## config.mk

```make
export PLATFORM = asap7
export DESIGN_NAME = filter_video_src
export DESIGN_NICKNAME = d
export VERILOG_FILES = /design/src/rtl/filter_video_pkg.sv /design/src/rtl/filter_raster_cnt.sv /design/src/rtl/filter_video_src.sv
export SDC_FILE = /design/constraint.sdc
export NUM_CORES = 1
export LEC_CHECK = 0
export ABC_AREA = 1
export BUFFER_PORTS_ARGS = -buffer_cell BUFx2_ASAP7_75t_R
export CORE_MARGIN = 3
export CORE_UTILIZATION = 35
export CORNER = TC
export DETAILED_ROUTE_END_ITERATION = 10
export SYNTH_ARGS = -nofsm -noshare
export SYNTH_HDL_FRONTEND = slang
export SYNTH_HIERARCHICAL = 1
export SYNTH_MINIMUM_KEEP_SIZE = 0
export SYNTH_SLANG_ARGS = --single-unit
```

## constraint.sdc

```tcl
# times in ps, capacitances in fF
create_clock -name clk -period 1000 [get_ports clk]
set_input_delay 200 -clock clk [delete_from_list [all_inputs] [get_ports clk]]
set_output_delay 200 -clock clk [all_outputs]
set_load 2 [all_outputs]
```

## src/rtl/filter_video_pkg.sv

```systemverilog
// Shared definitions for the filter video source.
// Holds the FSM state encoding, the test-pattern select codes and the
// fixed pixel constants used by the pattern generator.
package filter_video_pkg;

  typedef enum logic [1:0] {
    ST_IDLE = 2'd0,
    ST_RUN  = 2'd1,
    ST_DONE = 2'd2
  } state_t;

  typedef enum logic [1:0] {
    PAT_HRAMP = 2'd0,
    PAT_VRAMP = 2'd1,
    PAT_CHECK = 2'd2,
    PAT_FIDX  = 2'd3
  } pat_t;

  localparam int unsigned CHROMA_NEUTRAL = 'h80;
  localparam int unsigned CHK_HI         = 235;
  localparam int unsigned CHK_LO         = 16;

endpackage

```

## src/rtl/filter_raster_cnt.sv

```systemverilog
// Raster timing counters for the video source.
// Horizontal/vertical counters that wrap at the programmed totals, plus the
// frame-end flag and the combinational sync/data-enable/position decode.
// Ports:
//   clk, rstn        clock, asynchronous active-low reset
//   clr              synchronous clear of both counters (frame start)
//   en               advance the counters by one clock
//   h_*/v_*          latched field lengths (already clamped to >= 1)
//   frame_end        counter sits on the last clock of the last line
//   hs, vs, de       decode of the current counter state
//   x, y             position inside the active area (low PW bits)
module filter_raster_cnt #(
  parameter int H_WIDTH = 12,
  parameter int V_WIDTH = 12,
  parameter int PW      = 8
) (
  input  logic               clk,
  input  logic               rstn,
  input  logic               clr,
  input  logic               en,
  input  logic [H_WIDTH-1:0] h_sync,
  input  logic [H_WIDTH-1:0] h_bp,
  input  logic [H_WIDTH-1:0] h_act,
  input  logic [H_WIDTH-1:0] h_fp,
  input  logic [V_WIDTH-1:0] v_sync,
  input  logic [V_WIDTH-1:0] v_bp,
  input  logic [V_WIDTH-1:0] v_act,
  input  logic [V_WIDTH-1:0] v_fp,
  output logic               frame_end,
  output logic               hs,
  output logic               vs,
  output logic               de,
  output logic [PW-1:0]      x,
  output logic [PW-1:0]      y
);

  // Two extra bits so the sum of four fields never overflows.
  localparam int HC = H_WIDTH + 2;
  localparam int VC = V_WIDTH + 2;

  logic [HC-1:0] hcnt, htot, h_act_start, h_act_end;
  logic [VC-1:0] vcnt, vtot, v_act_start, v_act_end;
  logic          line_end;

  assign h_act_start = HC'(h_sync) + HC'(h_bp);
  assign h_act_end   = h_act_start + HC'(h_act);
  assign htot        = h_act_end + HC'(h_fp);
  assign v_act_start = VC'(v_sync) + VC'(v_bp);
  assign v_act_end   = v_act_start + VC'(v_act);
  assign vtot        = v_act_end + VC'(v_fp);

  assign line_end  = (hcnt == htot - HC'(1));
  assign frame_end = line_end && (vcnt == vtot - VC'(1));

  // NOTE: sequential state uses non-blocking assignments so every register
  // samples the pre-edge values, independent of statement order.
  always_ff @(posedge clk or negedge rstn) begin
    if (!rstn) begin
      hcnt <= '0;
      vcnt <= '0;
    end else if (clr) begin
      hcnt <= '0;
      vcnt <= '0;
    end else if (en) begin
      if (line_end) begin
        hcnt <= '0;
        vcnt <= (vcnt == vtot - VC'(1)) ? '0 : vcnt + VC'(1);
      end else begin
        hcnt <= hcnt + HC'(1);
      end
    end
  end

  assign hs = (hcnt < HC'(h_sync));
  assign vs = (vcnt < VC'(v_sync));
  assign de = (vcnt >= v_act_start) && (vcnt < v_act_end) &&
              (hcnt >= h_act_start) && (hcnt < h_act_end);
  // Only meaningful while de is high; outside the active area the value wraps.
  assign x  = PW'(hcnt - h_act_start);
  assign y  = PW'(vcnt - v_act_start);

endmodule

```

## src/rtl/filter_video_src.sv

```systemverilog
// Raster video source: emits programmable vs/hs/de timing with a selectable
// Y/U/V test pattern, for driving filter blocks in benches and BIST.
// Ports:
//   clk, rstn              clock, asynchronous active-low reset
//   i_start                start pulse (accepted in IDLE only)
//   i_stop                 finish after the current frame (sticky in RUN)
//   i_frame_num            frames to send, 0 = until stopped
//   i_pat_sel              0 h-ramp, 1 v-ramp, 2 checker, 3 frame index
//   i_h_*/i_v_*            field lengths in clocks / lines (0 acts as 1)
//   o_busy, o_done         frame activity / one-cycle end-of-run pulse
//   o_vs, o_hs, o_de       registered syncs and data enable
//   o_y, o_u, o_v          registered pixel components
module filter_video_src
  import filter_video_pkg::*;
#(
  parameter int DATA_WIDTH = 8,
  parameter int H_WIDTH    = 12,
  parameter int V_WIDTH    = 12
) (
  input  logic                  clk,
  input  logic                  rstn,
  input  logic                  i_start,
  input  logic                  i_stop,
  input  logic [7:0]            i_frame_num,
  input  logic [1:0]            i_pat_sel,
  input  logic [H_WIDTH-1:0]    i_h_sync,
  input  logic [H_WIDTH-1:0]    i_h_bp,
  input  logic [H_WIDTH-1:0]    i_h_act,
  input  logic [H_WIDTH-1:0]    i_h_fp,
  input  logic [V_WIDTH-1:0]    i_v_sync,
  input  logic [V_WIDTH-1:0]    i_v_bp,
  input  logic [V_WIDTH-1:0]    i_v_act,
  input  logic [V_WIDTH-1:0]    i_v_fp,
  output logic                  o_busy,
  output logic                  o_done,
  output logic                  o_vs,
  output logic                  o_hs,
  output logic                  o_de,
  output logic [DATA_WIDTH-1:0] o_y,
  output logic [DATA_WIDTH-1:0] o_u,
  output logic [DATA_WIDTH-1:0] o_v
);

  function automatic logic [H_WIDTH-1:0] clamp_h(input logic [H_WIDTH-1:0] f);
    return (f == '0) ? H_WIDTH'(1) : f;
  endfunction

  function automatic logic [V_WIDTH-1:0] clamp_v(input logic [V_WIDTH-1:0] f);
    return (f == '0) ? V_WIDTH'(1) : f;
  endfunction

  state_t               state, state_nxt;
  pat_t                 pat_q;
  logic [7:0]           frame_num_q;
  logic [7:0]           fidx;
  logic                 stop_pend;
  logic [H_WIDTH-1:0]   h_sync_q, h_bp_q, h_act_q, h_fp_q;
  logic [V_WIDTH-1:0]   v_sync_q, v_bp_q, v_act_q, v_fp_q;

  logic                 start_go, run, frame_end, last_frame, stop_now;
  logic                 hs_c, vs_c, de_c;
  logic [DATA_WIDTH-1:0] x_c, y_c, pix_y;

  assign start_go   = (state == ST_IDLE) && i_start;
  assign run        = (state == ST_RUN);
  assign last_frame = (frame_num_q != 8'd0) && (fidx + 8'd1 == frame_num_q);
  // A stop arriving on the frame-end cycle itself still counts.
  assign stop_now   = stop_pend || i_stop;

  filter_raster_cnt #(
    .H_WIDTH (H_WIDTH),
    .V_WIDTH (V_WIDTH),
    .PW      (DATA_WIDTH)
  ) u_cnt (
    .clk       (clk),
    .rstn      (rstn),
    .clr       (start_go),
    .en        (run),
    .h_sync    (h_sync_q),
    .h_bp      (h_bp_q),
    .h_act     (h_act_q),
    .h_fp      (h_fp_q),
    .v_sync    (v_sync_q),
    .v_bp      (v_bp_q),
    .v_act     (v_act_q),
    .v_fp      (v_fp_q),
    .frame_end (frame_end),
    .hs        (hs_c),
    .vs        (vs_c),
    .de        (de_c),
    .x         (x_c),
    .y         (y_c)
  );

  // NOTE: every combinational output gets a default before the case so no
  // path leaves it unassigned and no latch is inferred.
  always_comb begin
    state_nxt = state;
    case (state)
      ST_IDLE: if (i_start) state_nxt = ST_RUN;
      ST_RUN:  if (frame_end && (last_frame || stop_now)) state_nxt = ST_DONE;
      ST_DONE: state_nxt = ST_IDLE;
      default: state_nxt = ST_IDLE;
    endcase
  end

  always_comb begin
    pix_y = '0;
    case (pat_q)
      PAT_HRAMP: pix_y = x_c;
      PAT_VRAMP: pix_y = y_c;
      PAT_CHECK: pix_y = (x_c[3] ^ y_c[3]) ? DATA_WIDTH'(CHK_HI) : DATA_WIDTH'(CHK_LO);
      PAT_FIDX:  pix_y = DATA_WIDTH'(fidx);
      default:   pix_y = '0;
    endcase
  end

  // NOTE: the latched configuration is reset along with the control state;
  // it is a handful of flops, not a memory, so a known value costs nothing.
  always_ff @(posedge clk or negedge rstn) begin
    if (!rstn) begin
      state       <= ST_IDLE;
      pat_q       <= PAT_HRAMP;
      frame_num_q <= '0;
      fidx        <= '0;
      stop_pend   <= 1'b0;
      h_sync_q    <= '0;
      h_bp_q      <= '0;
      h_act_q     <= '0;
      h_fp_q      <= '0;
      v_sync_q    <= '0;
      v_bp_q      <= '0;
      v_act_q     <= '0;
      v_fp_q      <= '0;
    end else begin
      state <= state_nxt;
      if (start_go) begin
        pat_q       <= pat_t'(i_pat_sel);
        frame_num_q <= i_frame_num;
        fidx        <= '0;
        h_sync_q    <= clamp_h(i_h_sync);
        h_bp_q      <= clamp_h(i_h_bp);
        h_act_q     <= clamp_h(i_h_act);
        h_fp_q      <= clamp_h(i_h_fp);
        v_sync_q    <= clamp_v(i_v_sync);
        v_bp_q      <= clamp_v(i_v_bp);
        v_act_q     <= clamp_v(i_v_act);
        v_fp_q      <= clamp_v(i_v_fp);
      end else if (run && frame_end) begin
        fidx <= fidx + 8'd1;
      end
      // Stop is only remembered while frames are running.
      if (run && i_stop) stop_pend <= 1'b1;
      else if (!run)     stop_pend <= 1'b0;
    end
  end

  // Output register: the pixel for counter state (h,v) leaves one cycle later.
  always_ff @(posedge clk or negedge rstn) begin
    if (!rstn) begin
      o_busy <= 1'b0;
      o_done <= 1'b0;
      o_vs   <= 1'b0;
      o_hs   <= 1'b0;
      o_de   <= 1'b0;
      o_y    <= '0;
      o_u    <= '0;
      o_v    <= '0;
    end else if (run) begin
      o_busy <= 1'b1;
      o_done <= 1'b0;
      o_vs   <= vs_c;
      o_hs   <= hs_c;
      o_de   <= de_c;
      o_y    <= de_c ? pix_y : '0;
      o_u    <= de_c ? DATA_WIDTH'(CHROMA_NEUTRAL) : '0;
      o_v    <= de_c ? DATA_WIDTH'(CHROMA_NEUTRAL) : '0;
    end else begin
      o_busy <= 1'b0;
      o_done <= (state == ST_DONE);
      o_vs   <= 1'b0;
      o_hs   <= 1'b0;
      o_de   <= 1'b0;
      o_y    <= '0;
      o_u    <= '0;
      o_v    <= '0;
    end
  end

endmodule
```

## asap7_excerpts/config.mk

```make
# From asap7/config.mk (excerpt)
# A value set with ?= is a default, which the design's own settings replace.
export DONT_USE_CELLS          = *x1p*_ASAP7* *xp*_ASAP7*
export DONT_USE_CELLS          += SDF* ICG*
export MIN_ROUTING_LAYER       ?= M2
export MIN_CLK_ROUTING_LAYER   ?= M4
export MAX_ROUTING_LAYER       ?= M7
```

## asap7_excerpts/tech.lef

```lef
# From asap7/lef/asap7_tech_1x_201209.lef (excerpt)
LAYER M2
  TYPE ROUTING ;
  DIRECTION HORIZONTAL ;
  WIDTH 0.018 ;
  PITCH 0.045 0.036 ;
END M2
LAYER M3
  TYPE ROUTING ;
  DIRECTION VERTICAL ;
  PITCH 0.036 ;
  WIDTH 0.018 ;
END M3
LAYER M4
  TYPE ROUTING ;
  DIRECTION HORIZONTAL ;
  PITCH 0.048 ;
  WIDTH 0.024 ;
END M4
LAYER M5
  TYPE ROUTING ;
  DIRECTION VERTICAL ;
  PITCH 0.048 ;
  WIDTH 0.024 ;
END M5
LAYER M6
  TYPE ROUTING ;
  DIRECTION HORIZONTAL ;
  PITCH 0.064 ;
  WIDTH 0.032 ;
END M6
LAYER M7
  TYPE ROUTING ;
  DIRECTION VERTICAL ;
  PITCH 0.064 ;
  WIDTH 0.032 ;
  TYPE ROUTING ;
  DIRECTION VERTICAL ;
END M7
# From asap7/lef/asap7sc7p5t_28_R_1x_220121a.lef (excerpt)
SITE asap7sc7p5t
  CLASS CORE ;
  SIZE 0.054 BY 0.270 ;
END asap7sc7p5t
```

## asap7_excerpts/setRC.tcl

```tcl
# From asap7/setRC.tcl (excerpt)
# kohm/um and fF/um, for estimates until the routed wires are extracted.
set_layer_rc -layer M2 -resistance 4.62311E-02 -capacitance 1.84542E-01
set_layer_rc -layer M3 -resistance 3.63251E-02 -capacitance 1.53955E-01
set_layer_rc -layer M4 -resistance 2.03083E-02 -capacitance 1.89434E-01
set_layer_rc -layer M5 -resistance 1.93005E-02 -capacitance 1.71593E-01
set_layer_rc -layer M6 -resistance 1.18619E-02 -capacitance 1.76146E-01
set_layer_rc -layer M7 -resistance 1.25311E-02 -capacitance 1.47030E-01
set_wire_rc -signal -resistance 3.23151E-02 -capacitance 1.73323E-01
set_wire_rc -clock -resistance 5.13971E-02 -capacitance 1.44549E-01
```

## asap7_excerpts/cells.lib

```liberty
/* An excerpt, not the whole library; the values are those that the flow read. Cells: for some kinds
   of gate, the type with the most instances after synthesis of run 1. It also covers part of the
   worst setup path after layout of run 1. Some of that path's arcs have their delay table, with
   only the index points near the path's slews and loads. Of an arc's conditions, only those that
   set its delay on the path are kept. All files have the units and conditions of the first.
   Everything else is left out. */
/* asap7/lib/NLDM/asap7sc7p5t_AO_RVT_TT_nldm_211120.lib.gz */
library (asap7sc7p5t_AO_RVT_TT_nldm_211120) {
  delay_model : table_lookup;
  capacitive_load_unit (1,ff);
  leakage_power_unit : "1pW";
  time_unit : "1ps";
  voltage_unit : "1V";
  nom_temperature : 25;
  nom_voltage : 0.7;
  operating_conditions (PVT_0P7V_25C) {
    process : 1;
    temperature : 25;
    voltage : 0.7;
  }
  lu_table_template (delay_template_7x7_x1) {
    variable_1 : input_net_transition;
    variable_2 : total_output_net_capacitance;
  }
  cell (AOI21x1_ASAP7_75t_R) {
    area : 0.11664;
    pin (Y) {
      direction : output;
      function : "(!A1 * !B) + (!A2 * !B)";
      max_capacitance : 23.04;
      timing () {
        related_pin : "A2";
        timing_sense : negative_unate;
        timing_type : combinational;
        cell_rise (delay_template_7x7_x1) {
          index_1 ("10, 20, 40");
          index_2 ("5.76, 11.52, 23.04");
          values ( \
            "31.2791, 53.5571, 98.0454", \
            "33.9947, 56.2696, 100.784", \
            "39.3208, 61.6117, 106.311" \
          );
        }
      }
    }
    pin (A1) {
      direction : input;
      capacitance : 1.11252;
    }
    pin (A2) {
      direction : input;
      capacitance : 0.963289;
    }
    pin (B) {
      direction : input;
      capacitance : 1.13437;
    }
  }
}
/* asap7/lib/NLDM/asap7sc7p5t_INVBUF_RVT_TT_nldm_220122.lib.gz */
library (asap7sc7p5t_INVBUF_RVT_TT_nldm_211120) {
  lu_table_template (delay_template_7x7_x1) {
    variable_1 : input_net_transition;
    variable_2 : total_output_net_capacitance;
  }
  cell (INVx1_ASAP7_75t_R) {
    area : 0.04374;
    leakage_power () {
      value : 51.1588;
    }
    pin (Y) {
      direction : output;
      function : "!A";
      max_capacitance : 46.08;
    }
    pin (A) {
      direction : input;
      capacitance : 0.619928;
    }
  }
  cell (INVx2_ASAP7_75t_R) {
    area : 0.05832;
    pin (Y) {
      direction : output;
      function : "!A";
      max_capacitance : 92.16;
      timing () {
        related_pin : "A";
        timing_sense : negative_unate;
        timing_type : combinational;
        cell_rise (delay_template_7x7_x1) {
          index_1 ("10, 20, 40");
          index_2 ("1.44, 2.88, 5.76");
          values ( \
            "8.27935, 11.1874, 16.9408", \
            "11.0707, 14.8192, 20.7805", \
            "14.8689, 20.0835, 27.8112" \
          );
        }
      }
    }
    pin (A) {
      direction : input;
      capacitance : 1.19281;
    }
  }
}
/* asap7/lib/NLDM/asap7sc7p5t_OA_RVT_TT_nldm_211120.lib.gz */
library (asap7sc7p5t_OA_RVT_TT_nldm_211120) {
  lu_table_template (delay_template_7x7_x1) {
    variable_1 : input_net_transition;
    variable_2 : total_output_net_capacitance;
  }
  cell (OAI21x1_ASAP7_75t_R) {
    area : 0.11664;
    leakage_power () {
      value : 140.085;
    }
    pin (Y) {
      direction : output;
      function : "(!A1 * !A2) + (!B)";
      max_capacitance : 46.08;
      timing () {
        related_pin : "A2";
        timing_sense : negative_unate;
        timing_type : combinational;
        cell_fall (delay_template_7x7_x1) {
          index_1 ("10, 20");
          index_2 ("1.44, 2.88");
          values ( \
            "11.2579, 15.4091", \
            "13.4981, 17.8524" \
          );
        }
      }
    }
    pin (A1) {
      direction : input;
      capacitance : 1.1124;
    }
    pin (A2) {
      direction : input;
      capacitance : 0.952497;
    }
    pin (B) {
      direction : input;
      capacitance : 1.25069;
    }
  }
}
/* asap7/lib/NLDM/asap7sc7p5t_SIMPLE_RVT_TT_nldm_211120.lib.gz */
library (asap7sc7p5t_SIMPLE_RVT_TT_nldm_211120) {
  lu_table_template (delay_template_7x7_x1) {
    variable_1 : input_net_transition;
    variable_2 : total_output_net_capacitance;
  }
  cell (FAx1_ASAP7_75t_R) {
    area : 0.20412;
    pin (CON) {
      direction : output;
      function : "(!A * !B) + (!A * !CI) + (!B * !CI)";
      max_capacitance : 46.08;
      timing () {
        related_pin : "CI";
        timing_sense : negative_unate;
        timing_type : combinational;
        when : "(A * !B)";
        cell_fall (delay_template_7x7_x1) {
          index_1 ("20, 40, 80");
          index_2 ("0.72, 1.44");
          values ( \
            "18.8853, 23.1991", \
            "24.4416, 29.6789", \
            "31.9266, 38.7484" \
          );
        }
      }
    }
    pin (SN) {
      direction : output;
      function : "(A * B * !CI) + (A * !B * CI) + (!A * B * CI) + (!A * !B * !CI)";
      max_capacitance : 46.08;
    }
    pin (A) {
      direction : input;
      capacitance : 1.82696;
    }
    pin (B) {
      direction : input;
      capacitance : 1.99671;
    }
    pin (CI) {
      direction : input;
      capacitance : 1.49446;
    }
  }
  cell (NAND2x1_ASAP7_75t_R) {
    area : 0.08748;
    leakage_power () {
      value : 91.2355;
    }
    pin (Y) {
      direction : output;
      function : "(!A) + (!B)";
      max_capacitance : 46.08;
      timing () {
        related_pin : "B";
        timing_sense : negative_unate;
        timing_type : combinational;
        cell_rise (delay_template_7x7_x1) {
          index_1 ("10, 20, 40");
          index_2 ("2.88, 5.76");
          values ( \
            "19.0423, 30.5922", \
            "22.6515, 34.1504", \
            "29.8862, 41.8162" \
          );
        }
      }
    }
    pin (A) {
      direction : input;
      capacitance : 0.990183;
    }
    pin (B) {
      direction : input;
      capacitance : 0.990331;
    }
  }
  cell (NOR2x1_ASAP7_75t_R) {
    area : 0.08748;
    leakage_power () {
      value : 82.0628;
    }
    pin (Y) {
      direction : output;
      function : "(!A * !B)";
      max_capacitance : 46.08;
      timing () {
        related_pin : "B";
        timing_sense : negative_unate;
        timing_type : combinational;
        cell_fall (delay_template_7x7_x1) {
          index_1 ("20, 40, 80, 160");
          index_2 ("2.88, 5.76");
          values ( \
            "19.867, 29.299", \
            "26.2043, 36.3938", \
            "35.1044, 48.7026", \
            "47.2917, 66.0905" \
          );
        }
      }
    }
    pin (A) {
      direction : input;
      capacitance : 1.00136;
    }
    pin (B) {
      direction : input;
      capacitance : 1.01718;
    }
  }
  cell (XOR2x2_ASAP7_75t_R) {
    area : 0.16038;
    pin (Y) {
      direction : output;
      function : "(A * !B) + (!A * B)";
      max_capacitance : 92.16;
      timing () {
        related_pin : "A";
        timing_sense : negative_unate;
        timing_type : combinational;
        when : "B";
        cell_fall (delay_template_7x7_x1) {
          index_1 ("40, 80");
          index_2 ("1.44, 2.88");
          values ( \
            "34.4458, 37.431", \
            "39.7311, 42.7322" \
          );
        }
      }
    }
    pin (A) {
      direction : input;
      capacitance : 0.920837;
    }
    pin (B) {
      direction : input;
      capacitance : 0.972031;
    }
  }
}
```

-- The excerpt's cells in the synthesized netlist of run 1
- instances and area (library cell ; count ; area of all instances (µm²)):
    INVx1 ; 354 ; 15.484
    NOR2x1 ; 314 ; 27.469
    OAI21x1 ; 182 ; 21.228
    NAND2x1 ; 178 ; 15.571
    AOI21x1 ; 147 ; 17.146
    XOR2x2 ; 97 ; 15.557
    FAx1 ; 17 ; 3.470
    INVx2 ; 6 ; 0.350
    types not in the excerpt (38) ; 776 ; 129.077
    total ; 2071 ; 245.352

-- Slew, load and delay along the final worst setup path of run 1
Loads are pin plus wire capacitance. Wire resistance can move a delay away from a plain table lookup.
- kind: register to register
- clock arrival at the launching flip-flop: 84.0 ps
- arc by arc (library cell ; timing arc ; transitions ; input wire delay (ps) ; input transition (ps) ; load (fF) ; arc delay (ps) ; output arrival (ps)):
    DFFASRHQNx1 ; CLK -> QN ; rise -> fall ; 0.0 ; 13.9 ; 1.87 ; 63.8 ; 147.8
    INVx1 ; A -> Y ; fall -> rise ; 0.1 ; 31.4 ; 6.99 ; 41.3 ; 189.1
    FAx1 ; A -> SN ; rise -> fall ; 0.6 ; 67.9 ; 2.99 ; 96.3 ; 286.0
    FAx1 ; B -> CON ; fall -> rise ; 0.4 ; 91.5 ; 2.34 ; 59.7 ; 346.2
    FAx1 ; CI -> CON ; rise -> fall ; 0.2 ; 73.1 ; 0.67 ; 30.2 ; 376.5
    BUFx3 ; A -> Y ; fall -> fall ; 0.0 ; 35.5 ; 5.86 ; 33.0 ; 409.5
    INVx1 ; A -> Y ; fall -> rise ; 0.3 ; 18.6 ; 5.37 ; 30.3 ; 440.1
    NAND3x1 ; B -> Y ; rise -> fall ; 0.3 ; 51.8 ; 2.15 ; 21.2 ; 461.6
    AOI21x1 ; A2 -> Y ; fall -> rise ; 0.2 ; 32.0 ; 6.11 ; 37.8 ; 499.5
    XOR2x2 ; A -> Y ; rise -> fall ; 1.7 ; 63.6 ; 1.30 ; 37.2 ; 538.4
    NAND2x1 ; B -> Y ; fall -> rise ; 0.1 ; 12.0 ; 4.75 ; 27.1 ; 565.7
    AOI21x1 ; A2 -> Y ; rise -> fall ; 0.3 ; 50.4 ; 4.25 ; 27.7 ; 593.7
    (+4 left out) ; - ; - ; - ; - ; - ; - ; -
    NAND2x2 ; B -> Y ; fall -> rise ; 0.7 ; 30.7 ; 2.42 ; 18.6 ; 701.3
    AOI21x1 ; A2 -> Y ; rise -> fall ; 0.2 ; 21.8 ; 3.43 ; 19.5 ; 721.1
    INVx2 ; A -> Y ; fall -> rise ; 0.3 ; 29.8 ; 1.00 ; 11.6 ; 732.9
    OAI21x1 ; A2 -> Y ; rise -> fall ; 0.0 ; 12.2 ; 1.57 ; 12.1 ; 745.1
    XOR2x1 ; A -> Y ; fall -> fall ; 0.1 ; 15.9 ; 2.26 ; 29.4 ; 774.6
    INVx2 ; A -> Y ; fall -> rise ; 0.1 ; 20.9 ; 1.70 ; 11.9 ; 786.6
    AND3x1 ; A -> Y ; rise -> rise ; 0.1 ; 13.2 ; 1.32 ; 27.2 ; 813.9
    NAND2x1 ; A -> Y ; rise -> fall ; 0.1 ; 17.9 ; 2.24 ; 14.8 ; 828.9
    NOR2x1 ; A -> Y ; fall -> rise ; 0.7 ; 20.0 ; 3.97 ; 26.6 ; 856.2
    AND3x1 ; C -> Y ; rise -> rise ; 0.1 ; 40.0 ; 4.32 ; 45.1 ; 901.5
    NOR2x1 ; B -> Y ; rise -> fall ; 0.3 ; 45.4 ; 4.41 ; 32.9 ; 934.7
    AO32x1 ; B2 -> Y ; fall -> fall ; 0.2 ; 62.1 ; 0.75 ; 45.9 ; 980.8
- arrival time: 980.9 ps
- required time: 1071.5 ps
- slack: 90.7 ps

==> flow_metrics.py, run 1 <==
metrics = {
    "run_status": {
        "status": "completed",
    },
    "placement": {
        "gp_congestion": 0.592,
        "postPlaceCellArea_um2": 264,
        "dp_hpwl_um": 4930,
        "portBuffers": 124,
    },
    "clock_network": {
        "htree_levels": 4,
        "cts_resized": 0,
        "cts_root_buffer": "BUFx8",
        "numCtsBuffers": 17,
        "insertion_delay_ps": 86,
        "postCtsSetupRepairBufs": 0,
        "cts_tree": "done",
        "path_clk_slew_ps": 14,
        "clk_path_buf_depth": 2,
        "cts_sinks": 158,
        "cts_hold_buf": 0,
    },
    "sta": {
        "rsz0062_at_grt": "no",
        "slew_violations": 0,
        "relSlewSlack": 0.0153,
        "worstMarginPinSlew_ps": 315,
        "finalHoldViolCount": 0,
        "setup_viol": 0,
        "post-route-period-util": 0.909,
        "finalClockSkew_ps": 11.6,
        "fin_crit_ps": 909,
        "fmaxAchievable_mhz": 1100,
        "fin_setup_tns_ps": 0,
    },
    "route": {
        "drtAntennaViolNets": 0,
        "drt_iter0_drc": 294,
        "drc": 0,
        "wl_per_cell_um": 2.24,
        "drt_wl_total_um": 5780,
        "via_per_inst": 6.81,
        "vias": 17500,
        "dr.pass1.iters": 4,
    },
    "worst_setup_path": {
        "crit_path_end_kind": "register",
        "ff2ff_path_depth": 27,
        "crit_required_ps": 1072,
        "worst-path-buf-inv": 6,
        "cpMaxStageDelayCell": "FAx1",
        "critical_path.max_stage_delay_ps": 96,
        "path_delay_family": "simple AND/OR/NAND/NOR gates",
        "cp.arrival_ps": 981,
        "critPathLaunchType": "register",
        "crit_path_frequent_cell": "AOI21x1",
        "crit_cells": 27,
        "ff2ff_setup_slack_ps": 91,
        "path_class": "reg2reg",
        "crit_fanout": 8,
    },
    "floorplan": {
        "placementRows": 97,
        "start_util": 0.355,
        "core-area_um2": 692,
        "dieArea_mm2": 0.00105,
        "die_y_um": 32.5,
        "io_pins": 139,
        "die_w_um": 32.5,
    },
    "cells_and_area": {
        "largestRegisters": "u_cnt/hcnt: 14 flops, u_cnt/vcnt: 14 flops",
        "final_nets": 2447,
        "syn_to_final_growth_pct": 11.3,
        "fillCellCount": 3502,
        "drive_above_1_share": 0.189,
        "diodes": 0,
        "final_area_um2": 273,
        "multiInputGateArea_um2": 164,
        "seq_area_um2": 59.9,
    },
    "synth": {
        "syn_avg_cell_area_um2": 0.118,
        "netlist-cell-type-count": 46,
        "synthCells": 2071,
        "ys_warn_count": 33,
        "ys_seq_area_frac": 0.244,
        "syn_area_um2": 245,
        "ys_ff_latch": 158,
        "synthArstFlopShare": 1.00,
        "synth_ff_type": "DFFASRHQNx1",
    },
    "min_path": {
        "hold_path_class": "reg2reg",
        "min_path_cells": 1,
    },
    "flow_run": {
        "cap_violations": 0,
    },
    "global_routing": {
        "grt_max_degree": 133,
        "grt_pass1_wl_um": 8880,
        "grt_usage": 0.0666,
        "overflow": 0,
        "grt_pass1_vias": 16200,
    },
}
==> through the flow <==
| stage | setup WS [ps] | std cells | util | hold WS (ps) |
|---|---|---|---|---|
| 2_1_floorplan | 176 | 2240 | - | 56.0 |
| 3_3_place_gp | 117 | 2542 | 0.382 | 58.0 |
| 3_5_place_dp | 99.6 | 2542 | 0.382 | 58.6 |
| 4_1_cts | 90.6 | 2574 | 0.394 | 58.6 |
| 5_1_grt | 44.4 | 2576 | 0.395 | 60.5 |
| 6_report | 90.7 | 2576 | 0.395 | 58.0 |
==> per-layer routing <==
metal	vias up	track usage	routed length [µm]
M7	-	0	0
M6	0	0	0
M1	6948	-	-
M4	86	0.0286	619
M3	733	0.125	2650
M2	9767	0.159	2380
M5	0	0.0128	131
==> Yosys cell counts, types with 22 or more instances <==
library cell  number  share of area
OAI21x1          182          0.087
AO21x1           151          0.054
AND2x2            46          0.016
BUFx2             64          0.019
NOR2x1           314           0.11
DFFASRHQNx1      158           0.24
XOR2x2            97          0.063
NAND2x1          178          0.063
AND3x1            33          0.012
OA21x2            30          0.012
AOI21x1          147          0.070
NOR3x1            32          0.021
MAJx2             22          0.012
NAND3x1           61          0.040
INVx1            354          0.063
==> worst paths after layout <==
check / endpoint / from
min in group asynchronous: h_fp_q[9]$_DFFE_PN0P_ / rstn
min: h_act_q[0]$_DFFE_PN0P_ / h_act_q[0]$_DFFE_PN0P_
max: fidx[3]$_DFFE_PN0P_ / h_sync_q[1]$_DFFE_PN0P_
max in group asynchronous: v_act_q[4]$_DFFE_PN0P_ / rstn
max reg2reg: fidx[3]$_DFFE_PN0P_ / h_sync_q[1]$_DFFE_PN0P_
min reg2reg: h_act_q[0]$_DFFE_PN0P_ / h_act_q[0]$_DFFE_PN0P_
==> cells by family after synthesis <==
group	synth area share
and+or+nand+nor	0.304
AOI/OAI and AO/OA	0.257
buffers and inverters	0.0886
DFF	0.244
xor gates and xnor gates	0.0800
adders and majority gates	0.0259
other	0.000535
==> layout by cell type, fill, tap and decap left out, types with 15 or more instances in the layout <==
master       count
OAI21x1        182
NAND3x1         61
XOR2x2          97
OA21x2          30
INVx1          354
MAJx2           22
BUFx2          123
BUFx16f         16
XNOR2x2         21
OR3x1           15
FAx1            17
NOR3x1          32
AOI21x1        147
NAND2x1        178
TIEHIx1        158
AND3x1          33
NOR2x1         314
OR4x1           18
AND2x2          46
AO21x1         151
DFFASRHQNx1    158
==> worst register-to-register path, stage delays in order, from the launching register on <==
cell         delay, ps
DFFASRHQNx1         64
INVx1               41
FAx1                97
FAx1                60
FAx1                30
BUFx3               33
INVx1               31
NAND3x1             21
AOI21x1             38
XOR2x2              39
NAND2x1             27
AOI21x1             28
INVx1               27
OAI21x1             24
NAND2x1             18
AOI21x1             19
NAND2x2             19
AOI21x1             20
INVx2               12
OAI21x1             12
XOR2x1              30
INVx2               12
AND3x1              27
NAND2x1             15
NOR2x1              27
AND3x1              45
NOR2x1              33
AO32x1              46
==> final cells by class <==
type | count | share of cell area
repair buffers | 133 | 0.0393
clock inverters | 13 | 0.00908
well taps | 243 | 0.0259
clock buffers | 19 | 0.0209
flip-flops and latches | 158 | 0.219
inverters | 363 | 0.0588
multi-input cells | 1475 | 0.599
tie cells | 172 | 0.0276
Power of run 1 is not shown: default switching activity piles up to over one toggle a cycle in this logic, so the estimate is an artifact.
==> run 2, diff against run 1 <==
CORE_ASPECT_RATIO = 1.4   (was unset)
==> run 2 against run 1 <==
Compared with the run above: the run now ends with slew limit unresolved; clock-buffer cell count rose by 2; worst setup slack worse by 19 ps; critical path type unchanged; critical endpoint is now fidx[7]$_DFFE_PN0P_; routed wire length about the same; core utilization is 0.33 points lower; sequential share of layout area rose by 0.15 points; via count decreased by 0.22%; design area down 0.69%; maximum frequency decreased by 2.1%; flip-flop and latch count did not move; non-clock buffer count is the same; final cell count fell by 0.54%.
==> flow_metrics.py, run 2 (same netlist as run 1, synthesis figures left out) <==
metrics = {
    "sta": {
        "relSlewSlack": -0.0454,
        "post-route-period-util": 0.928,
        "layout_setup_ws_ps": 71.5,
        "worstMarginPinSlew_ps": 335,
        "rsz0062_at_grt": "no",
        "finalHoldViolCount": 0,
        "fmaxAchievable_mhz": 1080,
        "fin_setup_tns_ps": 0,
        "finalClockSkew_ps": 17.6,
        "slew_violations": 28,
        "fin_crit_ps": 928,
        "setup_viol": 0,
    },
    "floorplan": {
        "start_util": 0.354,
        "die_y_um": 37.3,
        "die_w_um": 28.4,
        "placementRows": 115,
        "io_pins": 139,
        "core-area_um2": 692,
        "dieArea_mm2": 0.00106,
    },
    "min_path": {
        "min_path_cells": 1,
        "hp-start": "h_act_q[0]$_DFFE_PN0P_",
        "hold_path_class": "reg2reg",
        "whs_endpoint": "h_act_q[0]$_DFFE_PN0P_",
    },
    "worst_setup_path": {
        "worst-path-buf-inv": 5,
        "cp.arrival_ps": 999,
        "r2r_end": "fidx[7]$_DFFE_PN0P_",
        "crit_path_end_kind": "register",
        "ff2ff_path_depth": 27,
        "cpMaxStageDelayCell": "FAx1",
        "critical_path.max_stage_delay_ps": 89,
        "critPathLaunchType": "register",
        "r2r_start": "h_sync_q[0]$_DFFE_PN0P_",
        "crit_required_ps": 1071,
        "ff2ff_setup_slack_ps": 72,
        "path_delay_family": "simple AND/OR/NAND/NOR gates",
        "crit_fanout": 8,
        "crit_path_frequent_cell": "AOI21x1",
        "path_class": "reg2reg",
    },
    "route": {
        "drt_iter0_drc": 285,
        "dr.pass1.iters": 4,
        "drtAntennaViolNets": 0,
        "drc": 0,
        "via_per_inst": 6.83,
        "drt_wl_total_um": 5780,
        "vias": 17500,
        "wl_per_cell_um": 2.26,
    },
    "cells_and_area": {
        "drive_above_1_share": 0.189,
        "syn_to_final_growth_pct": 10.5,
        "seq_area_um2": 59.9,
        "largestRegisters": "u_cnt/hcnt: 14 flops, u_cnt/vcnt: 14 flops",
        "diodes": 0,
        "final_nets": 2447,
        "layout_commonest_cell": "INVx1",
        "fillCellCount": 3458,
        "final_cell_mix": "INVx1 (354), NOR2x1 (314), OAI21x1 (182)",
        "multiInputGateArea_um2": 164,
    },
    "global_routing": {
        "grt_pass1_vias": 16400,
        "grt_usage": 0.0657,
        "grt_max_degree": 146,
        "overflow": 0,
        "grt_pass1_wl_um": 8790,
    },
    "run_status": {
        "violations": "slew limit",
        "status": "complete, but fails checks",
    },
    "clock_network": {
        "cts_tree": "done",
        "cts_root_buffer": "BUFx8",
        "insertion_delay_ps": 92,
        "cts_sinks": 158,
        "path_clk_slew_ps": 15,
        "clk_path_buf_depth": 2,
        "cts_resized": 0,
        "cts_hold_buf": 0,
        "htree_levels": 4,
        "numCtsBuffers": 17,
        "postCtsSetupRepairBufs": 0,
    },
    "placement": {
        "gp_congestion": 0.583,
        "portBuffers": 124,
        "dp_slack_ps": 57.1,
        "dp_hpwl_um": 4950,
    },
    "flow_run": {
        "cap_violations": 0,
    },
}
-- run 2: layout make-up --
cell class / instances / area share
tie cells: 172 / 0.0277
repair buffers: 133 / 0.0372
multi-input cells: 1475 / 0.603
clock buffers: 21 / 0.0220
clock inverters: 10 / 0.00500
inverters: 363 / 0.0592
well taps: 230 / 0.0247
flip-flops and latches: 158 / 0.221
-- run 2: routing by layer --
| layer | up-vias | track usage | routed length (µm) |
|---|---|---|---|
| M7 | - | 0 | 0 |
| M6 | 0 | 0 | 0 |
| M5 | 2 | 0.0154 | 149 |
| M4 | 92 | 0.0262 | 506 |
| M3 | 644 | 0.144 | 3040 |
| M2 | 9807 | 0.131 | 2080 |
| M1 | 6950 | - | - |
-- run 2: worst max path at each step --
stage               cells past startpoint  slack (ps)               startpoint                        end
detailed placement                     26          57  h_sync_q[0]$_DFFE_PN0P_  u_cnt/hcnt[5]$_DFFE_PN0P_
finish                                 27          72  h_sync_q[0]$_DFFE_PN0P_        fidx[7]$_DFFE_PN0P_
global placement                       27          78  h_sync_q[0]$_DFFE_PN0P_        fidx[1]$_DFFE_PN0P_
floorplan                              32         176  v_sync_q[0]$_DFFE_PN0P_        fidx[2]$_DFFE_PN0P_
CTS                                    27          49  h_sync_q[0]$_DFFE_PN0P_        fidx[1]$_DFFE_PN0P_
global route                           26          29  h_sync_q[0]$_DFFE_PN0P_        fidx[7]$_DFFE_PN0P_
-- run 2: through the flow --
| step | hold WS, ps | instances | utilization | cell area, µm² |
|---|---|---|---|---|
| finish | 57.2 | 2562 | 0.392 | 271 |
| global route | 59.7 | 2562 | 0.392 | 271 |
| CTS | 57.6 | 2559 | 0.391 | 271 |
| detailed placement | 57.9 | 2528 | 0.381 | 264 |
| global placement | 58.3 | 2528 | 0.381 | 264 |
| floorplan | 56.0 | 2240 | - | 253 |
Power of run 2 is left out for the same reason.
==> run 3, diff against run 2 <==
REMOVE_ABC_BUFFERS = 1   (was unset)
==> run 3 against run 2 <==
Compared with the run above: the run now ends clean; flip-flop and latch count stayed put; global-route usage hardly changed; clock-buffer cell count is 1 lower; non-clock buffer count is 1 lower; critical path type unchanged; design area is 0.34% lower; clock skew is 6.1 ps lower; critical path depth is 1 higher; sequential share of layout area is 0.076 points higher; worst setup slack better by 6.7 ps; final cell count is 0.12% lower; first-iteration DRC count is 25% higher; register-to-register slack better by 7 ps.
==> flow_metrics.py, run 3 (same netlist as run 1, synthesis figures left out) <==
metrics = {
    "run_status": {
        "status": "completed",
    },
    "worst_setup_path": {
        "crit_fanout": 8,
        "r2r_start": "h_bp_q[0]$_DFFE_PN0P_",
        "crit_path_end_kind": "register",
        "ff2ff_setup_slack_ps": 78,
        "r2r_end": "fidx[2]$_DFFE_PN0P_",
        "cpMaxStageDelayCell": "FAx1",
        "critical_path.max_stage_delay_ps": 93,
        "path_class": "reg2reg",
        "crit_required_ps": 1072,
        "cp.arrival_ps": 994,
        "critPathLaunchType": "register",
        "crit_path_frequent_cell": "AOI21x1",
        "ff2ff_path_depth": 28,
    },
    "min_path": {
        "hold_path_class": "reg2reg",
        "whs_endpoint": "h_act_q[0]$_DFFE_PN0P_",
        "hp-start": "h_act_q[0]$_DFFE_PN0P_",
        "min_path_cells": 1,
    },
    "floorplan": {
        "die_y_um": 37.3,
        "core-area_um2": 692,
        "placementRows": 115,
        "start_util": 0.354,
        "io_pins": 139,
        "dieArea_mm2": 0.00106,
        "die_w_um": 28.4,
    },
    "global_routing": {
        "overflow": 0,
        "grt_util_m2": 0.132,
        "grt_pass1_wl_um": 8830,
        "top_usage_layer": "M3",
        "m3_usage": 0.146,
        "grt_max_degree": 141,
        "grt_usage": 0.0659,
        "grt_pass1_vias": 16500,
        "use_m4": 0.0216,
    },
    "route": {
        "via_per_inst": 6.83,
        "dr.pass1.iters": 4,
        "drt_iter0_drc": 356,
        "wl_per_cell_um": 2.28,
        "vias": 17500,
        "drc": 0,
        "drt_wl_total_um": 5830,
        "drtAntennaViolNets": 0,
    },
    "clock_network": {
        "path_clk_slew_ps": 13,
        "insertion_delay_ps": 87,
        "clk_path_buf_depth": 2,
        "cts_sinks": 158,
        "cts_root_buffer": "BUFx8",
        "htree_levels": 4,
        "numCtsBuffers": 17,
        "postCtsSetupRepairBufs": 0,
        "cts_resized": 0,
        "cts_tree": "done",
        "cts_hold_buf": 0,
    },
    "sta": {
        "hold-worst-slack_ps": 58.1,
        "post-route-period-util": 0.922,
        "slew_violations": 0,
        "rsz0062_at_grt": "no",
        "setup_viol": 0,
        "relSlewSlack": 0.0984,
        "finalClockSkew_ps": 11.5,
        "worstMarginPinSlew_ps": 289,
        "fmaxAchievable_mhz": 1080,
        "fin_crit_ps": 922,
        "finalHoldViolCount": 0,
    },
    "cells_and_area": {
        "seq_area_um2": 59.9,
        "fillCellCount": 3472,
        "largestRegisters": "u_cnt/hcnt: 14 flops, u_cnt/vcnt: 14 flops",
        "final_nets": 2446,
        "multiInputGateArea_um2": 164,
        "syn_to_final_growth_pct": 10.1,
        "layout_commonest_cell": "INVx1",
        "diodes": 0,
        "drive_above_1_share": 0.188,
        "final_cell_mix": "INVx1 (354), NOR2x1 (314), OAI21x1 (182)",
    },
    "placement": {
        "gp_congestion": 0.579,
        "dp_hpwl_um": 4960,
        "portBuffers": 124,
    },
    "flow_run": {
        "cap_violations": 0,
    },
}
-- run 3: cell types whose count changed in the layout (fill, tap and decap cells not counted), sizes merged --
| cell | previous run | this run |
|---|---|---|
| BUF | 154 | 152 |
| CKINVDC | 2 | 0 |
| INV | 371 | 372 |
-- run 3: worst max-delay path, delay by kind of cell, from the launching register on --
kind,cells,cell delay (ps)
XOR/XNOR,2,65
adder cells (fa/ha/maj),3,188
buffers and inverters,6,137
flip-flops,1,64
AND/OR/NAND/NOR,10,261
AO/OA/AOI/OAI,7,188
-- run 3: metrics by stage --
step,setup WS (ps),TNS [ps],instances,util,instance area (µm²)
6_report,78.2,0,2559,0.390,270
5_1_grt,37.0,0,2559,0.390,270
4_1_cts,84.1,0,2559,0.390,270
3_5_place_dp,95.1,0,2530,0.381,264
3_3_place_gp,109,0,2530,0.381,264
2_1_floorplan,-647,-22467,2168,-,247
-- run 3: area by class of cell --
| cell class | instances | area share |
|---|---|---|
| Timing Repair Buffer | 132 | 0.0368 |
| Sequential cell | 158 | 0.222 |
| Multi-Input combinational cell | 1475 | 0.605 |
| Tap cell | 230 | 0.0248 |
| Tie cell | 172 | 0.0278 |
| Clock buffer | 20 | 0.0213 |
| Clock inverter | 9 | 0.00286 |
| Inverter | 363 | 0.0594 |
-- run 3: routing by layer --
metal | wire (µm) | share of wire
M2 | 2120 | 0.36
M3 | 3120 | 0.54
M4 | 415 | 0.071
M5 | 165 | 0.028
M6 | 0 | 0
M7 | 0 | 0
-- run 3: worst max path at each step --
stage	from	to	cells past startpoint
floorplan	i_start	u_cnt/hcnt[13]$_DFFE_PN0P_	12
global placement	h_bp_q[0]$_DFFE_PN0P_	fidx[2]$_DFFE_PN0P_	28
detailed placement	v_sync_q[0]$_DFFE_PN0P_	fidx[2]$_DFFE_PN0P_	32
CTS	v_sync_q[0]$_DFFE_PN0P_	fidx[2]$_DFFE_PN0P_	32
global route	v_sync_q[0]$_DFFE_PN0P_	fidx[2]$_DFFE_PN0P_	32
finish	h_bp_q[0]$_DFFE_PN0P_	fidx[2]$_DFFE_PN0P_	28
Power of run 3 is left out for the same reason.
